<file path="src/rtl/uart_tx_arb.sv">
// uart_tx_arb: round-robin arbiter granting one of NUM_SRC message sources
// exclusive use of a single UART transmitter, with a post-release idle gap.
//   clk, rst_n          clock, asynchronous active-low reset
//   i_want[NUM_SRC]     per-source message pending (level)
//   i_req/i_data/i_done per-source byte valid, byte, end-of-message pulse
//   o_idle[NUM_SRC]     one-hot grant to the owning source
//   o_cts[NUM_SRC]      per-source byte accepted
//   o_tx_data/o_tx_req  byte and byte-valid towards the transmitter
//   i_tx_cts/i_tx_idle  transmitter accept and line-idle
//   o_grant_id          current grant in GRANT, last granted source otherwise
//   o_busy              arbiter not idle
//   o_pkt_count         completed grants (done or timeout), wraps
module uart_tx_arb #(
    parameter int NUM_SRC    = 4,
    parameter int GAP_CYCLES = 16,
    parameter int TIMEOUT    = 255
) (
    input  logic                 clk,
    input  logic                 rst_n,
    input  logic [NUM_SRC-1:0]   i_want,
    input  logic [NUM_SRC-1:0]   i_req,
    input  logic [8*NUM_SRC-1:0] i_data,
    input  logic [NUM_SRC-1:0]   i_done,
    output logic [NUM_SRC-1:0]   o_idle,
    output logic [NUM_SRC-1:0]   o_cts,
    output logic [7:0]           o_tx_data,
    output logic                 o_tx_req,
    input  logic                 i_tx_cts,
    input  logic                 i_tx_idle,
    output logic [2:0]           o_grant_id,
    output logic                 o_busy,
    output logic [15:0]          o_pkt_count
);
    typedef enum logic [1:0] {IDLE, GRANT, GAP} state_t;

    state_t      state_q, state_d;
    logic [2:0]  grant_q, grant_d;
    logic [2:0]  last_q, last_d;
    logic [7:0]  gap_q, gap_d;
    logic [7:0]  to_q, to_d;
    logic [15:0] pkt_q, pkt_d;

    logic               req_g, done_g, found, rel;
    logic [7:0]         data_g;
    logic [2:0]         win;
    logic [NUM_SRC-1:0] gnt_oh;

    // Per-source selection of the granted source's signals and the
    // round-robin winner: first look above last, then wrap from 0.
    always_comb begin
        req_g  = 1'b0;
        done_g = 1'b0;
        data_g = 8'd0;
        gnt_oh = '0;
        win    = last_q;
        found  = 1'b0;
        for (int k = 0; k < NUM_SRC; k++) begin
            if (grant_q == 3'(k)) begin
                req_g  = i_req[k];
                done_g = i_done[k];
                data_g = i_data[8*k +: 8];
            end
            gnt_oh[k] = (state_q == GRANT) && (grant_q == 3'(k));
        end
        for (int k = 0; k < NUM_SRC; k++) begin
            if (!found && i_want[k] && 3'(k) > last_q) begin
                win   = 3'(k);
                found = 1'b1;
            end
        end
        for (int k = 0; k < NUM_SRC; k++) begin
            if (!found && i_want[k]) begin
                win   = 3'(k);
                found = 1'b1;
            end
        end
    end

    always_comb begin
        state_d = state_q;
        grant_d = grant_q;
        last_d  = last_q;
        gap_d   = gap_q;
        to_d    = to_q;
        pkt_d   = pkt_q;
        rel     = 1'b0;
        case (state_q)
            IDLE: begin
                if (i_tx_idle && |i_want) begin
                    state_d = GRANT;
                    grant_d = win;
                    to_d    = 8'd0;
                end
            end
            GRANT: begin
                // done and timeout in the same cycle collapse into one release
                rel  = done_g || (!req_g && to_q == 8'(TIMEOUT - 1));
                to_d = req_g ? 8'd0 : to_q + 8'd1;
                if (rel) begin
                    state_d = GAP;
                    last_d  = grant_q;
                    pkt_d   = pkt_q + 16'd1;
                    gap_d   = 8'(GAP_CYCLES - 1);
                    to_d    = 8'd0;
                end
            end
            GAP: begin
                if (gap_q == 8'd0) state_d = IDLE;
                else gap_d = gap_q - 8'd1;
            end
            default: state_d = IDLE;
        endcase
    end

    always_ff @(posedge clk or negedge rst_n) begin
        if (!rst_n) begin
            state_q <= IDLE;
            grant_q <= 3'd0;
            last_q  <= 3'(NUM_SRC - 1);
            gap_q   <= 8'd0;
            to_q    <= 8'd0;
            pkt_q   <= 16'd0;
        end else begin
            state_q <= state_d;
            grant_q <= grant_d;
            last_q  <= last_d;
            gap_q   <= gap_d;
            to_q    <= to_d;
            pkt_q   <= pkt_d;
        end
    end

    assign o_idle      = gnt_oh;
    assign o_cts       = (i_tx_cts && req_g) ? gnt_oh : '0;
    assign o_tx_req    = (state_q == GRANT) && req_g;
    assign o_tx_data   = (state_q == GRANT) ? data_g : 8'd0;
    // last_q resets to NUM_SRC-1, so the id is forced low while in reset
    assign o_grant_id  = !rst_n ? 3'd0 : (state_q == GRANT) ? grant_q : last_q;
    assign o_busy      = state_q != IDLE;
    assign o_pkt_count = pkt_q;
endmodule

</file>
<file path="config.mk">
export PLATFORM = ihp-sg13g2
export DESIGN_NAME = uart_tx_arb
export DESIGN_NICKNAME = d
export VERILOG_FILES = /design/src/rtl/uart_tx_arb.sv
export SDC_FILE = /design/constraint.sdc
export NUM_CORES = 1
export LEC_CHECK = 0
export ABC_AREA = 1
export BUFFER_PORTS_ARGS = -buffer_cell sg13g2_buf_4
export CORE_ASPECT_RATIO = 1.5
export CORE_MARGIN = 20
export CORE_UTILIZATION = 23
export CTS_CLUSTER_SIZE = 5
export DETAILED_ROUTE_END_ITERATION = 8
export PLACE_DENSITY_LB_ADDON = 0.25
export SETUP_SLACK_MARGIN = 0.2
export SKIP_CTS_REPAIR_TIMING = 1
export SLEW_MARGIN = 25
export SYNTH_ARGS = -nofsm -noshare
export SYNTH_HDL_FRONTEND = slang
export SYNTH_SLANG_ARGS = --single-unit
export TNS_END_PERCENT = 10
</file>
<file path="constraint.sdc">
create_clock -name clk -period 2.4 [get_ports clk]
set_input_delay 0 -clock clk [delete_from_list [all_inputs] [get_ports clk]]
set_output_delay 0 -clock clk [all_outputs]
set_load 0.005 [all_outputs]
</file>
==> metrics.txt <==
# TYPE chip_impl_metric gauge
chip_impl_metric{name="ioPinCount",unit=""} 85
chip_impl_metric{name="clk_path_buf_depth",unit=""} 2
chip_impl_metric{name="synth_nets",unit=""} 338
chip_impl_info{name="critical_path_class",value="reg2reg"} 1
chip_impl_info{name="hold_path_class",value="in2async"} 1
chip_impl_metric{name="synth_warnings",unit=""} 1
chip_impl_metric{name="via_per_inst",unit=""} 5.662
chip_impl_metric{name="setup_viol",unit=""} 0
chip_impl_metric{name="global_route.usage.total",unit="%"} 4.485
chip_impl_metric{name="routed_wire_length_per_instance",unit="µm"} 25.48
chip_impl_metric{name="ant_nets",unit=""} 0
chip_impl_metric{name="hold-worst-slack",unit="ns"} 0.03760
chip_impl_info{name="post-synth-top-area-cell",value="sg13g2_dfrbpq_1"} 1
chip_impl_metric{name="num-fill-cells",unit=""} 1141
chip_impl_metric{name="numCtsBuffers",unit=""} 9
chip_impl_info{name="outcome",value="complete, no violations"} 1
chip_impl_metric{name="yosys.area.top_type_share",unit="%"} 47.88
chip_impl_metric{name="timing.reg2reg.setup_slack",unit="ns"} 0.68
chip_impl_metric{name="drt-total-wl",unit="µm"} 10040
chip_impl_metric{name="clk_pin_slew_worst_paths",unit="ns"} 0.03
chip_impl_info{name="endpoint_kind",value="register"} 1
chip_impl_info{name="tritoncts_clock_tree",value="built"} 1
chip_impl_info{name="clock_root_buffer_master",value="sg13g2_buf_8"} 1
chip_impl_metric{name="antenna_cells_inserted",unit=""} 0
chip_impl_metric{name="drt_drc_violations_left",unit=""} 0
chip_impl_metric{name="antenna_found_initial",unit=""} 0
chip_impl_metric{name="timing.critical_path.slowest_cell_delay",unit="ns"} 0.22
chip_impl_metric{name="num_tap_cells",unit=""} 0
chip_impl_metric{name="syn2layout_area_growth",unit="%"} 36.48
chip_impl_metric{name="dpl.hpwl",unit="µm"} 8579
chip_impl_metric{name="width_of_the_chip",unit="µm"} 148.9
chip_impl_metric{name="floorplan.die.height",unit="µm"} 203.4
chip_impl_metric{name="setup_tns",unit="ns"} 0
chip_impl_metric{name="gp_congestion",unit=""} 0.5539
chip_impl_metric{name="fin_skew",unit="ns"} 0.002464
chip_impl_metric{name="seq_area_frac_synth",unit="%"} 47.88
chip_impl_metric{name="maxSlewHeadroom",unit="%"} 89.88
chip_impl_metric{name="final_worst_path_period_share",unit="%"} 71.87
chip_impl_metric{name="clockPowerShare",unit="%"} 18.5
chip_impl_metric{name="worst-endpoint-arrival",unit="ns"} 1.78
chip_impl_metric{name="synthesis.area",unit="µm²"} 4093
chip_impl_metric{name="first_pass_iters",unit=""} 4
chip_impl_metric{name="global_route.overflow_total",unit=""} 0
chip_impl_metric{name="rows",unit=""} 42
chip_impl_metric{name="finalCoreUtilization",unit="%"} 32.44
chip_impl_info{name="crit_chain",value="buf_1 > inv_1 > nand3_1 > nand2_1 > nor3_1 > nor2b_1 > nor2b_2 > buf_1 > nand3_1 > nor3_1 > nor2b_1 > nor2_1"} 1
chip_impl_metric{name="syn_inst",unit=""} 290
chip_impl_info{name="cp_slowest_cell",value="sg13g2_buf_1"} 1
chip_impl_metric{name="area.sequential",unit="µm²"} 1960
chip_impl_metric{name="max_cap_violations",unit=""} 0
chip_impl_metric{name="power_report.internal_total",unit="mW"} 1.716
chip_impl_metric{name="maximum_number_of_pins_on_one_net_before_global_route_repair",unit=""} 9
chip_impl_metric{name="sw_frac_of_total",unit="%"} 29.09
chip_impl_metric{name="max_slew.worst_pin.slew",unit="ns"} 0.2537
chip_impl_info{name="critical_path.startpoint_type",value="register"} 1
chip_impl_info{name="worst_flop_to_flop_path_startpoint",value="grant_q[0]"} 1
chip_impl_metric{name="drive_gt1_share",unit="%"} 26.14
chip_impl_metric{name="post_synth_num_cell_types",unit=""} 27
chip_impl_metric{name="power.share.sequential",unit="%"} 47.4
chip_impl_metric{name="critical_path_peak_fanout",unit=""} 8
chip_impl_metric{name="ys_ff_latch",unit=""} 40
chip_impl_metric{name="fmax",unit="MHz"} 579.7
chip_impl_metric{name="ir_drop",unit="mV"} 3.720
chip_impl_metric{name="via_count",unit=""} 2231
chip_impl_metric{name="fanout_violations",unit=""} 0
chip_impl_metric{name="placement.io_buffers",unit=""} 84
chip_impl_metric{name="floorplan.core_area",unit="µm²"} 17220
chip_impl_info{name="crit_path_start",value="grant_q[0]"} 1
chip_impl_metric{name="initial_utilization",unit="%"} 23.77
chip_impl_metric{name="floorplan.die_area",unit="µm²"} 30290
chip_impl_metric{name="final_period_minus_worst_setup_slack",unit="ns"} 1.725
chip_impl_metric{name="count_of_clock_tree_sinks",unit=""} 40
chip_impl_metric{name="grt_first_pass_wirelength",unit="µm"} 15160
chip_impl_metric{name="crit_required",unit="ns"} 2.45
chip_impl_metric{name="violation_count_after_the_first_detailed_route_iteration",unit=""} 129
chip_impl_metric{name="htreeDepth",unit=""} 3
chip_impl_metric{name="slew_viol_final",unit=""} 0
chip_impl_info{name="grt_setup_unrepaired",value="no"} 1
chip_impl_metric{name="share_comb_of_total_power",unit="%"} 34.1
chip_impl_metric{name="worst_skew_pair.late_latency",unit="ns"} 0.17
chip_impl_metric{name="first_global_vias",unit=""} 2238
chip_impl_metric{name="nNetsFinal",unit=""} 444
chip_impl_metric{name="syn-mean-instance-area",unit="µm²"} 14.11
chip_impl_metric{name="power.leakage",unit="nW"} 760.2
chip_impl_metric{name="multi_input_area",unit="µm²"} 1851
chip_impl_info{name="synth_top_cells_by_area",value="sg13g2_dfrbpq_1 48%, sg13g2_nand2_1 6.7%, sg13g2_nor2_1 6.6%, sg13g2_inv_1 5.6%, sg13g2_a22oi_1 5.3%"} 1
chip_impl_metric{name="power.density",unit="nW/µm²"} 433.3
chip_impl_metric{name="power_switching",unit="mW"} 0.7042
chip_impl_metric{name="finalHoldViolations",unit=""} 0
==> metrics by stage <==
stage,power [mW],cells,cell area [µm²],setup slack [ns]
final,2.421,394,5587,0.6750
after global routing,2.554,394,5587,0.5081
after CTS,2.440,394,5587,0.6670
after detailed placement,1.985,385,5374,0.6872
after global placement,1.977,385,5374,0.7644
after floorplan,1.603,290,4093,1.116
==> path summary, 6_finish.rpt <==
kind	end	cells past startpoint
max	o_pkt_count[15]	12
min	o_pkt_count[3]	1
max reg2reg	o_pkt_count[15]	12
min reg2reg	gap_q[7]	2
max in group asynchronous	gap_q[0]	3
min in group clk	grant_q[0]	4
==> final cells by class <==
type | count | share of cell area (%)
flip-flops and latches | 40 | 35.08
clock buffers | 9 | 3.800
inverters | 44 | 4.352
multi-input cells | 203 | 33.13
repair buffers | 98 | 23.64
==> per-layer routing <==
| layer | global-route usage (%) | routed length, µm | up-vias |
|---|---|---|---|
| Metal1 | - | - | 1198 |
| Metal2 | 11.24 | 5283 | 1010 |
| Metal3 | 7.120 | 4617 | 23 |
| Metal4 | 0 | 137 | 0 |
| Metal5 | 0 | 0 | - |
==> layout by cell type (no fill, tap or decap), drive strengths merged <==
| cell | netlist | final |
|---|---|---|
| xnor2 | 9 | 9 |
| and2 | 1 | 1 |
| inv | 44 | 44 |
| or2 | 1 | 1 |
| xor2 | 4 | 4 |
| nor4 | 1 | 1 |
| nor3 | 15 | 15 |
| nor2 | 41 | 41 |
| a21o | 2 | 2 |
| o21ai | 17 | 17 |
| dfrbpq | 40 | 40 |
| nand2 | 39 | 39 |
| nand3 | 15 | 15 |
| a21oi | 19 | 19 |
| buf | 3 | 107 |
| nor2b | 14 | 14 |
| a22oi | 20 | 20 |
| nand4 | 2 | 2 |
| nand2b | 3 | 3 |
==> flip-flops by register name (all words and copies together) (netlist names) <==
| signal | flops |
|---|---|
| to_q | 8 |
| state_q | 2 |
| gap_q | 8 |
| o_pkt_count | 16 |
| grant_q | 3 |
| last_q | 3 |
==> power by group through the flow <==
stage	Combinational [mW]	Sequential, mW	Clock, mW
floorplan	0.467	1.14	0
global placement	0.827	1.15	0
detailed placement	0.831	1.15	0
CTS	0.834	1.15	0.459
global route	0.913	1.16	0.484
finish	0.826	1.15	0.448
==> cell usage after synthesis, drive strengths merged <==
master  instances
a22oi          20
nand2b          3
nand2          39
nor2           41
xor2            4
nor4            1
buf             3
and2            1
nand4           2
a21oi          19
inv            44
xnor2           9
nand3          15
dfrbpq         40
a21o            2
nor3           15
nor2b          14
or2             1
o21ai          17
==> worst max-delay path, delay by kind of cell (launching register included) <==
kind | cells | cell delay, ns
simple gates | 9 | 0.89
buf+inv | 3 | 0.52
flops | 1 | 0.20
==> cells by family (layout without fill, tap and decap cells) <==
family	Yosys count	after routing	synth area share [%]
AND/OR/NAND/NOR	132	132	26.69
AO/OA/AOI/OAI	58	58	13.90
buffers and inverters	47	151	6.916
flip-flops	40	40	47.88
XOR/XNOR	13	13	4.611
Power figures use the tool's default switching activity.
